## src/rtl/axi_lite_slave_regs.sv

```systemverilog
// AXI4-Lite slave exposing NUM_REGS 32-bit registers with byte strobes.
// Independent write and read FSMs; out-of-range accesses answer SLVERR.
module axi_lite_slave_regs #(
  parameter int NUM_REGS = 8,
  parameter int ADDR_W   = 32
) (
  input  logic                     aclk,
  input  logic                     areset,
  input  logic [ADDR_W-1:0]        awaddr,
  input  logic                     awvalid,
  output logic                     awready,
  input  logic [31:0]              wdata,
  input  logic [3:0]               wstrb,
  input  logic                     wvalid,
  output logic                     wready,
  output logic [1:0]               bresp,
  output logic                     bvalid,
  input  logic                     bready,
  input  logic [ADDR_W-1:0]        araddr,
  input  logic                     arvalid,
  output logic                     arready,
  output logic [31:0]              rdata,
  output logic [1:0]               rresp,
  output logic                     rvalid,
  input  logic                     rready,
  output logic [NUM_REGS*32-1:0]   regs_flat
);

  localparam int IDX_W = $clog2(NUM_REGS);
  localparam logic [1:0] RESP_OKAY   = 2'b00;
  localparam logic [1:0] RESP_SLVERR = 2'b10;

  typedef enum logic [1:0] {W_IDLE, W_HAVE_A, W_HAVE_D, W_RESP} w_state_t;
  typedef enum logic {R_IDLE, R_DATA} r_state_t;

  w_state_t w_state_reg, w_state_next;
  r_state_t r_state_reg, r_state_next;

  logic              ready_en_reg;
  logic [ADDR_W-1:0] awaddr_reg;
  logic [31:0]       wdata_reg;
  logic [3:0]        wstrb_reg;
  logic [31:0]       regs_reg [NUM_REGS];
  logic [31:0]       rdata_reg;
  logic [1:0]        rresp_reg;
  logic [1:0]        bresp_reg;

  logic              aw_take, w_take, ar_take, commit;
  logic [ADDR_W-1:0] wr_addr, wr_word, rd_word;
  logic [31:0]       wr_data;
  logic [3:0]        wr_strb;
  logic [IDX_W-1:0]  wr_idx, rd_idx;
  logic              wr_in_range, rd_in_range;

  // Readies stay low through reset and rise on the first edge after release.
  always_comb begin
    w_state_next = w_state_reg;
    awready      = 1'b0;
    wready       = 1'b0;
    bvalid       = 1'b0;
    aw_take      = 1'b0;
    w_take       = 1'b0;
    commit       = 1'b0;
    case (w_state_reg)
      W_IDLE: begin
        awready = ready_en_reg;
        wready  = ready_en_reg;
        if (ready_en_reg) begin
          aw_take = awvalid;
          w_take  = wvalid;
          if (awvalid && wvalid) begin
            w_state_next = W_RESP;
            commit       = 1'b1;
          end else if (awvalid) begin
            w_state_next = W_HAVE_A;
          end else if (wvalid) begin
            w_state_next = W_HAVE_D;
          end
        end
      end
      W_HAVE_A: begin
        wready = 1'b1;
        if (wvalid) begin
          w_take       = 1'b1;
          w_state_next = W_RESP;
          commit       = 1'b1;
        end
      end
      W_HAVE_D: begin
        awready = 1'b1;
        if (awvalid) begin
          aw_take      = 1'b1;
          w_state_next = W_RESP;
          commit       = 1'b1;
        end
      end
      W_RESP: begin
        bvalid = 1'b1;
        if (bready) w_state_next = W_IDLE;
      end
      default: w_state_next = W_IDLE;
    endcase
  end

  always_comb begin
    r_state_next = r_state_reg;
    arready      = 1'b0;
    rvalid       = 1'b0;
    ar_take      = 1'b0;
    case (r_state_reg)
      R_IDLE: begin
        arready = ready_en_reg;
        if (ready_en_reg && arvalid) begin
          ar_take      = 1'b1;
          r_state_next = R_DATA;
        end
      end
      R_DATA: begin
        rvalid = 1'b1;
        if (rready) r_state_next = R_IDLE;
      end
      default: r_state_next = R_IDLE;
    endcase
  end

  // Whichever half arrived first was latched; the other comes straight from the bus.
  assign wr_addr     = (w_state_reg == W_HAVE_A) ? awaddr_reg : awaddr;
  assign wr_data     = (w_state_reg == W_HAVE_D) ? wdata_reg  : wdata;
  assign wr_strb     = (w_state_reg == W_HAVE_D) ? wstrb_reg  : wstrb;
  assign wr_word     = wr_addr >> 2;
  assign wr_idx      = wr_word[IDX_W-1:0];
  assign wr_in_range = (wr_word < ADDR_W'(NUM_REGS));
  assign rd_word     = araddr >> 2;
  assign rd_idx      = rd_word[IDX_W-1:0];
  assign rd_in_range = (rd_word < ADDR_W'(NUM_REGS));

  always_ff @(posedge aclk or posedge areset) begin
    if (areset) begin
      w_state_reg  <= W_IDLE;
      r_state_reg  <= R_IDLE;
      ready_en_reg <= 1'b0;
      awaddr_reg   <= '0;
      wdata_reg    <= '0;
      wstrb_reg    <= '0;
      rdata_reg    <= '0;
      rresp_reg    <= RESP_OKAY;
      bresp_reg    <= RESP_OKAY;
      for (int i = 0; i < NUM_REGS; i++) regs_reg[i] <= '0;
    end else begin
      w_state_reg  <= w_state_next;
      r_state_reg  <= r_state_next;
      ready_en_reg <= 1'b1;
      if (aw_take) awaddr_reg <= awaddr;
      if (w_take) begin
        wdata_reg <= wdata;
        wstrb_reg <= wstrb;
      end
      if (commit) begin
        bresp_reg <= wr_in_range ? RESP_OKAY : RESP_SLVERR;
        if (wr_in_range) begin
          for (int k = 0; k < 4; k++) begin
            if (wr_strb[k]) regs_reg[wr_idx][8*k +: 8] <= wr_data[8*k +: 8];
          end
        end
      end
      // Non-blocking read of regs_reg yields the pre-write value on a same-edge commit.
      if (ar_take) begin
        rdata_reg <= rd_in_range ? regs_reg[rd_idx] : 32'h0;
        rresp_reg <= rd_in_range ? RESP_OKAY : RESP_SLVERR;
      end
    end
  end

  assign bresp = bresp_reg;
  assign rdata = rdata_reg;
  assign rresp = rresp_reg;

  generate
    for (genvar gi = 0; gi < NUM_REGS; gi++) begin : g_flat
      assign regs_flat[32*gi +: 32] = regs_reg[gi];
    end
  endgenerate

endmodule
```

## config.mk

```make
export PLATFORM = ihp-sg13g2
export DESIGN_NAME = axi_lite_slave_regs
export DESIGN_NICKNAME = d
export VERILOG_FILES = /design/src/rtl/axi_lite_slave_regs.sv
export SDC_FILE = /design/constraint.sdc
export NUM_CORES = 1
export LEC_CHECK = 0
export BUFFER_PORTS_ARGS = -buffer_cell sg13g2_buf_2
export CORE_UTILIZATION = 50
export CTS_BUF_LIST = sg13g2_buf_2
export CTS_CLUSTER_DIAMETER = 200
export DETAILED_ROUTE_END_ITERATION = 8
export GPL_TIMING_DRIVEN = 0
export PLACE_DENSITY = 0.79
export SLEW_MARGIN = 15
export SYNTH_ARGS = -nofsm -noshare
export SYNTH_HDL_FRONTEND = slang
export SYNTH_SLANG_ARGS = --single-unit
```

## constraint.sdc

```tcl
create_clock -name aclk -period 7.3 [get_ports aclk]
set_input_delay 0.73 -clock aclk [delete_from_list [all_inputs] [get_ports aclk]]
set_output_delay 0.73 -clock aclk [all_outputs]
set_load 0.02 [all_outputs]
```

==> impl_metrics.tcl, run 1 <==
set metrics [dict create \
    wire_per_inst_um 44.2 \
    peakVddDrop_v 0.00134 \
    cts_resized 0 \
    fin_util 0.590 \
    grt_antenna_before_repair 1 \
    io_buffers 394 \
    root_buffer "buf_2" \
    fp-row-count 64 \
    drv_cap 0 \
    hold_class "register to register" \
    finalCritPeriodShare 0.332 \
    fin_tns_setup_ns 0 \
    seq_area_frac_synth 0.585 \
    cts.sinks 360 \
    rsz0062_at_grt "no" \
    pwr-share-clk 0.139 \
    numCtsBuffers 54 \
    ff2ff_setup_slack_ns 4.88 \
    clock-skew-final_ns 0.0285 \
    nWellTaps 0 \
    grt_max_degree 9 \
    hpwl_um 60200 \
    synthFlopType "dfrbpq_1" \
    die_area_mm2 0.0787 \
    endpoint_kind "register" \
    post-cts-setup-buffer-count 0 \
    syn_area_mm2 0.0302 \
    tightest_slew_ns 0.581 \
    p_seq_frac 0.706 \
    grt_usage 0.122 \
    avgSynthCellArea_um2 26.1 \
    place_inst 1660 \
    syn2layout_area_growth_pct 16.2 \
    grt_pass1_wl_um 107000 \
    largest_reg_flops 256 \
    status "completed" \
    nFillCells 2919 \
    finalMaxSlewViolations 0 \
    fmax_ghz 0.413 \
    power.internal_mw 3.35 \
    vias 11704 \
    chipWidth_um 281 \
    final_cells 1717 \
    ios 404 \
    drt_wl_total_um 76000 \
    grt-ovfl-total 0 \
    die_h_um 281 \
    firstDrtPassIters 6 \
    swShare 0.196 \
    fin_hold_ws_ns 0.297 \
    initial_core_util 0.508 \
    cp_max_fo 8 \
    critical_path_class "register to register" \
    core_mm2 0.0593 \
    layout.nets 1823 \
    setup_viol 0 \
    crit_arrival_ns 2.77 \
    fin_crit_ns 2.42 \
    synthDistinctLibCells 29 \
    drv_fanout 0 \
    cts.clk_slew.worst_paths_ns 0.10 \
    drt.antenna.violating_nets 0 \
    drive_gt1_frac 0.290 \
    tritoncts "built" \
    ys_ff_latch 360 \
    first_iter_violations 687 \
    routed_via_density 6.82 \
    cts-htree-levels 3 \
    ys_warn_count 1 \
    comb_power_share 0.155 \
    synthCells 1157 \
    clock_latency_ns 0.48 \
    place_congestion 0.594 \
    max-slew-margin-rel 0.768 \
    finalHoldViolCount 0 \
    total_leakage_power_nw 1740 \
    remaining_drc_errors 0 \
    p_sw_uw 816 \
    ctsHoldBuffers 0 \
    dpl_cell_area_mm2 0.0345 \
    grt_pass1_vias 12416 \
    clockBufferDepth 3 \
    diodes 0 \
    fin_area_mm2 0.0350 \
    p_per_area_mw_per_mm2 119 \
    critical_path_required_ns 7.65 \
    start_kind "register" \
]
==> worst paths after layout <==
path | cells past startpoint | endpoint | from
setup / recovery | 11 | regs_flat[148] | w_state_reg[1]
hold / removal | 2 | rdata[14] | rdata[14]
setup reg to reg | 11 | regs_flat[148] | w_state_reg[1]
hold reg to reg | 2 | rdata[14] | rdata[14]
max in group asynchronous | 8 | awaddr_reg[23] | areset
min in group asynchronous | 3 | regs_flat[41] | areset
==> through the flow <==
| step | worst slack, ns | power [mW] |
|---|---|---|
| 2_1_floorplan | 0.301 | 3.50 |
| 3_3_place_gp | -1.86 | 3.67 |
| 3_5_place_dp | 4.64 | 3.66 |
| 4_1_cts | 4.90 | 4.16 |
| 6_report | 4.88 | 4.17 |
| 5_1_grt | 4.70 | 4.29 |
==> worst max-delay path, cell delays in order, from the launching register on <==
cell	delay, ns
dfrbpq_1	0.22
buf_8	0.07
buf_1	0.15
nand2b_1	0.13
buf_8	0.09
buf_1	0.20
nand4_1	0.18
buf_2	0.16
a221oi_1	0.50
and3_1	0.24
buf_4	0.16
mux2_1	0.19
==> layout make-up <==
cell class	count	area [um2]	area share
tie cells	3	21.8	0.000621
plain buffers	116	1120	0.0321
multi-input cells	671	11300	0.324
clock buffers	57	517	0.0148
repair buffers	502	4360	0.124
inverters	8	43.5	0.00124
flip-flops and latches	360	17600	0.503
==> cell usage in the layout, fill, tap and decap left out, drive strengths merged, types with 3 or more instances in the layout <==
cell / count
a221oi: 7
a21oi: 39
inv: 8
nand3b: 3
and2: 6
mux4: 64
nand2b: 3
nor4: 23
and4: 3
dfrbpq: 360
nor2b: 38
and3: 24
nand4: 5
nand2: 44
o21ai: 36
mux2: 358
nor2: 3
nand3: 6
nor3: 3
buf: 675
a22oi: 3
==> power by group through the flow <==
stage,logic (mW),registers (mW),clock network (mW)
6_report,0.645,2.94,0.579
5_1_grt,0.700,2.95,0.641
4_1_cts,0.645,2.94,0.571
3_5_place_dp,0.643,3.01,0
3_3_place_gp,0.595,3.08,0
2_1_floorplan,0.461,3.04,0
==> cell usage after synthesis (5+ instances only) <==
| cell | instances | share of area |
|---|---|---|
| dfrbpq_1 | 360 | 0.58 |
| mux2_1 | 358 | 0.22 |
| buf_1 | 71 | 0.017 |
| mux4_1 | 64 | 0.081 |
| nand2_1 | 44 | 0.011 |
| a21oi_1 | 39 | 0.012 |
| nor2b_1 | 36 | 0.011 |
| o21ai_1 | 36 | 0.011 |
| buf_4 | 29 | 0.014 |
| and3_1 | 24 | 0.010 |
| nor4_1 | 23 | 0.0083 |
| buf_2 | 13 | 0.0039 |
| inv_1 | 8 | 0.0014 |
| a221oi_1 | 7 | 0.0034 |
| and2_1 | 6 | 0.0018 |
| nand3_1 | 6 | 0.0018 |
| nand4_1 | 5 | 0.0018 |
==> per-layer routing <==
layer   part of all wire  GRT usage  routed length [um]
Metal4             0.029    0.00290                2190
Metal5           0.00018          0                  14
Metal3              0.46      0.203               35200
Metal2              0.51      0.290               38500
==> kinds of logic (layout without fill, tap and decap cells) <==
logic type             count (synthesis)  after routing  synth area share
other                                  2              3          0.000481
muxes                                422            422             0.296
DFF                                  360            360             0.585
and+or+nand+nor                      163            163            0.0522
AOI/OAI and AO/OA                     86             86            0.0274
buffers and inverters                124            683            0.0388
No activity file was read; power rests on OpenSTA's default activity.
==> run 2, diff against run 1 <==
clock period = 2 ns   (was 7.3 ns; I/O delays follow)
==> run 2 against run 1 <==
Non-clock buffer count is 75 higher. Sequential power increased to 3.7 times the previous value. Setup slack worse by 4.8 ns. Final cell count grew 4.4%. Utilization up 2.3 points. Global-route usage up 0.32 points. Worst hold slack worse by 0.23 ns. Routed wire length grew 3.0%. Highest routed layer unchanged.
==> impl_metrics.tcl, run 2 (synthesized netlist as in run 1, its figures left out) <==
set metrics [dict create \
    layout.nets 1898 \
    syn2layout_area_growth_pct 20.8 \
    wire_per_inst_um 43.7 \
    fmax_ghz 0.518 \
    cp_slowest_cell "dfrbpq_2" \
    finalMaxSlewViolations 0 \
    drt.antenna.violating_nets 0 \
    grt_antenna_before_repair 1 \
    grt-ovfl-total 0 \
    grt_usage 0.125 \
    clock_latency_ns 0.49 \
    final_common_cell "buf_2" \
    cp_num_cells 12 \
    drv_fanout 0 \
    drive_gt1_frac 0.294 \
    die_h_um 281 \
    cts.sinks 360 \
    largest_reg_flops 256 \
    place_inst 1657 \
    crit_arrival_ns 2.28 \
    cts-htree-levels 3 \
    hp-start "awvalid" \
    ff2ff_setup_slack_ns 0.07 \
    diodes 0 \
    initial_core_util 0.508 \
    path_buf_inv 7 \
    finalCritPeriodShare 0.965 \
    place_congestion 0.563 \
    hold_class "input port to register" \
    ios 404 \
    layout_common_cells "buf_2 (479), mux2_1 (358), dfrbpq_1 (358), buf_1 (163), dlygate4sd3_1 (70)" \
    grt_max_degree 9 \
    worstReg2RegStart "w_state_reg[1]" \
    fin_crit_ns 1.93 \
    firstDrtPassIters 5 \
    cp_max_fo 8 \
    cp_top_family "buffers and inverters" \
    max-slew-margin-rel 0.786 \
    cts.clk_slew.worst_paths_ns 0.11 \
    numCtsBuffers 54 \
    drv_cap 0 \
    routed_via_density 6.81 \
    hold_path_depth 4 \
    vias 12210 \
    tightest_slew_ns 0.536 \
    die_area_mm2 0.0787 \
    multi_input_area_mm2 0.0114 \
    setup_viol 0 \
    fp-row-count 64 \
    fin_area_mm2 0.0364 \
    nWellTaps 0 \
    grt_pass1_wl_um 110000 \
    root_buffer "buf_2" \
    dpl_cell_area_mm2 0.0345 \
    drt_wl_total_um 78300 \
    min_to "bresp[1]" \
    clockBufferDepth 3 \
    finalHoldViolCount 0 \
    r2r_end "regs_flat[178]" \
    critical_path_required_ns 2.35 \
    clock-skew-final_ns 0.0412 \
    nFillCells 2804 \
    status "completed" \
    seq_area_mm2 0.0176 \
    core_mm2 0.0593 \
    endpoint_kind "register" \
    remaining_drc_errors 0 \
    wl_metal2_um 40000 \
    fin_util 0.614 \
    maxUsedRoutingLayer "Metal5" \
    peakVddDrop_v 0.00478 \
    path_common_cell "buf_4" \
    io_buffers 394 \
    crit_chain "buf_8 -> buf_4 -> nand2b_2 -> buf_8 -> buf_4 -> nand4_1 -> buf_2 -> and2_1 -> buf_1 -> nor4_2 -> buf_4 -> mux2_1" \
    metal3WireLength_um 34700 \
    hpwl_um 60400 \
    grt_pass1_vias 12958 \
    critical_path_class "register to register" \
    cp_slowest_stage_delay_ns 0.21 \
    p_per_area_mw_per_mm2 422 \
    start_kind "register" \
    total_leakage_power_nw 1690 \
    first_iter_violations 739 \
    final_cells 1792 \
    fin_hold_ws_ns 0.0619 \
    tritoncts "built" \
    chipWidth_um 281 \
    ff2ff_path_depth 12 \
    wl_metal4_um 3540 \
]
-- run 2: changes by cell type in the layout (fill, tap and decap cells not counted), sizes merged --
cell         previous run  this run
buf                   675       680
dlygate4sd3             0        70
-- run 2: per-layer routing --
layer,up-vias,track usage
Metal4,2,0.00815
Metal3,373,0.199
Metal1,5814,-
Metal2,6021,0.305
Metal5,-,0
-- run 2: cell type report --
cell class              instances  area share
tie cells                       3    0.000598
inverters                       8     0.00135
multi-input cells             671       0.312
clock buffers                  57      0.0142
flip-flops and latches        360       0.484
plain buffers                 116      0.0339
repair buffers                577       0.153
-- run 2: how the worst max path moves through the flow --
stage / startpoint / to / slack, ns
2_1_floorplan: areset / awaddr_reg[10] / 0.03
3_3_place_gp: areset / regs_flat[201] / -0.72
3_5_place_dp: w_state_reg[1] / regs_flat[83] / -0.33
4_1_cts: w_state_reg[1] / regs_flat[105] / 0.005
5_1_grt: w_state_reg[1] / regs_flat[120] / -0.002
6_report: w_state_reg[1] / regs_flat[178] / 0.07
-- run 2: repair_timing --
item / CTS / global route
setup buffers: 8 / 0
setup endpoints to repair: 278 / 287
gates resized for setup: 18 / 18
hold endpoints to repair: 69 / 0
pin swaps: 7 / 5
hold buffers: 70 / 0
-- run 2: metrics by stage --
stage,total power [mW],worst slack [ns],TNS (ns)
6_report,15.4,0.0704,0
5_1_grt,15.8,-0.00217,-0.00517
4_1_cts,15.3,0.00547,0
3_5_place_dp,13.3,-0.334,-63.18
3_3_place_gp,13.2,-0.720,-217.73
2_1_floorplan,12.6,0.0323,0
-- run 2: worst reg2reg max path, delay by kind of cell (launching register included) --
| kind | cells | stage delay (ns) |
|---|---|---|
| mux | 1 | 0.19 |
| buf+inv | 7 | 0.86 |
| simple gates | 4 | 0.54 |
| flops | 1 | 0.21 |
-- run 2: where the power goes --
group          internal, mW  switching, mW
clock network         0.569           1.56
registers              10.5          0.243
logic                  1.26           1.24
==> run 3, diff against run 2 <==
CORE_UTILIZATION = 60   (was 50)
PLACE_DENSITY = 0.89   (was 0.79)
clock period = 2.43 ns   (was 2 ns; I/O delays follow)
==> run 3 against run 2 <==
Worst hold slack gained 0.076 ns. Sequential power shrank 18%. Clock-buffer cell count is the same. Critical path depth is the same. Critical path type is now input port to register. Setup slack gained 0.13 ns. First-iteration DRC count grew 13%.
==> impl_metrics.tcl, run 3 (synthesized netlist as in run 1, its figures left out) <==
set metrics [dict create \
    status "completed" \
    cp_top_family "buffers and inverters" \
    clock-skew-final_ns 0.0297 \
    fin_hold_ws_ns 0.138 \
    wl_metal4_um 4830 \
    ctsHoldBuffers 70 \
    cts.sinks 360 \
    critical_path_required_ns 2.79 \
    fin_util 0.738 \
    fmax_ghz 0.448 \
    grt-ovfl-total 0 \
    fp-row-count 58 \
    die_area_mm2 0.0672 \
    hpwl_um 59800 \
    drv_cap 0 \
    core_mm2 0.0490 \
    finalMaxSlewViolations 0 \
    finalHoldViolCount 0 \
    path_common_cell "buf_2" \
    remaining_drc_errors 0 \
    tightest_slew_ns 0.503 \
    io_buffers 394 \
    largest_reg_flops 256 \
    grt_usage 0.148 \
    finalCritPeriodShare 0.919 \
    cp_max_fo 8 \
    post-cts-setup-buffer-count 0 \
    crit_arrival_ns 2.59 \
    drive_gt1_frac 0.279 \
    max-slew-margin-rel 0.800 \
    routed_via_density 7.01 \
    ios 404 \
    cp_slowest_cell "dlygate4sd3_1" \
    cp_slowest_stage_delay_ns 0.37 \
    layout_common_cells "buf_2 (464), dfrbpq_1 (360), mux2_1 (358), buf_1 (179), dlygate4sd3_1 (70)" \
    path_buf_inv 7 \
    final_common_cell "buf_2" \
    peakVddDrop_v 0.00542 \
    setup_viol 0 \
    initial_core_util 0.615 \
    dp_slack_ns 0.226 \
    first_iter_violations 833 \
    tritoncts "built" \
    grt_pass1_wl_um 111000 \
    worst_slack_ns 0.197 \
    numCtsBuffers 54 \
    cts-htree-levels 3 \
    clockBufferDepth 3 \
    diodes 0 \
    start_kind "input port" \
    drt_wl_total_um 78300 \
    firstDrtPassIters 5 \
    syn2layout_area_growth_pct 20.0 \
    fin_crit_ns 2.23 \
    p_per_area_mw_per_mm2 350 \
    root_buffer "buf_2" \
    vias 12521 \
    layout.nets 1893 \
    nWellTaps 0 \
    total_leakage_power_nw 1090 \
    clock_latency_ns 0.48 \
    final_cells 1787 \
    drv_fanout 0 \
    crit_chain "dlygate4sd3_1 -> buf_2 -> nor4_1 -> and4_1 -> mux2_1 -> buf_2 -> buf_1 -> buf_2 -> buf_1 -> and3_1 -> buf_4 -> mux2_1" \
    fin_tns_setup_ns 0 \
    die_h_um 259 \
    place_congestion 0.581 \
    place_inst 1660 \
    drt.antenna.violating_nets 0 \
    wire_per_inst_um 43.8 \
    grt_antenna_before_repair 1 \
    grt_pass1_vias 12851 \
    hold_class "input port to register" \
    cts.clk_slew.worst_paths_ns 0.09 \
    chipWidth_um 259 \
    wl_metal2_um 39000 \
    grt_max_degree 9 \
    nFillCells 1872 \
    endpoint_kind "register" \
    rsz0062_at_grt "no" \
    metal3WireLength_um 34400 \
    cts_resized 0 \
    critical_path_class "input port to register" \
]
[run 3: cell count changes in the layout (fill, tap and decap cells not counted), sizes merged]
| cell | previous run | this run |
|---|---|---|
| buf | 680 | 675 |
[run 3: path summary, 6_finish.rpt]
path / startpoint / to / slack [ns] / depth (start not counted)
worst max-delay path: awaddr[31] / regs_flat[146] / 0.20 / 12
worst min-delay path: araddr[2] / rdata[21] / 0.14 / 4
worst max register to register: w_state_reg[0] / regs_flat[146] / 0.21 / 13
worst min register to register: rdata[20] / rdata[20] / 0.30 / 2
max in group asynchronous: areset / regs_flat[233] / 1.14 / 7
min in group asynchronous: areset / regs_flat[240] / 0.38 / 4
[run 3: area by class of cell]
class,count,area [um2],area share
sequential,360,17600,0.487
timing repair buffer,572,5500,0.152
buffer,116,1120,0.0311
multi-input combinational,671,11300,0.313
inverter,8,49.0,0.00135
clock buffer,57,517,0.0143
tie,3,21.8,0.000602
[run 3: worst reg2reg max path, stage by stage, from the launching register on]
cell and delay [ns]:
dfrbpq_1 0.22, buf_8 0.07, buf_1 0.16, nand2b_1 0.12, buf_8 0.10, buf_1 0.16, mux2_1 0.18, buf_2 0.10
buf_1 0.17, buf_2 0.15, buf_1 0.19, and3_1 0.17, buf_4 0.16, mux2_1 0.19
[run 3: stage by stage]
step,power (mW),area [um2]
floorplan,10.4,30200
global placement,10.8,33700
detailed placement,11.0,34500
CTS,12.5,36200
global route,13.0,36200
finish,12.7,36200
[run 3: layer usage]
metal   track usage  share of wire  vias to the layer above
Metal1            -              -                     5822
Metal2        0.357           0.50                     6191
Metal3        0.232           0.44                      498
Metal4       0.0152          0.062                       10
Metal5            0         0.0011                        -
[run 3: power breakdown]
group	internal, mW	total [mW]	switching, mW
Combinational	1.02	2.06	1.05
Clock	0.468	1.72	1.25
Sequential	8.65	8.87	0.220
Total	10.1	12.7	2.52
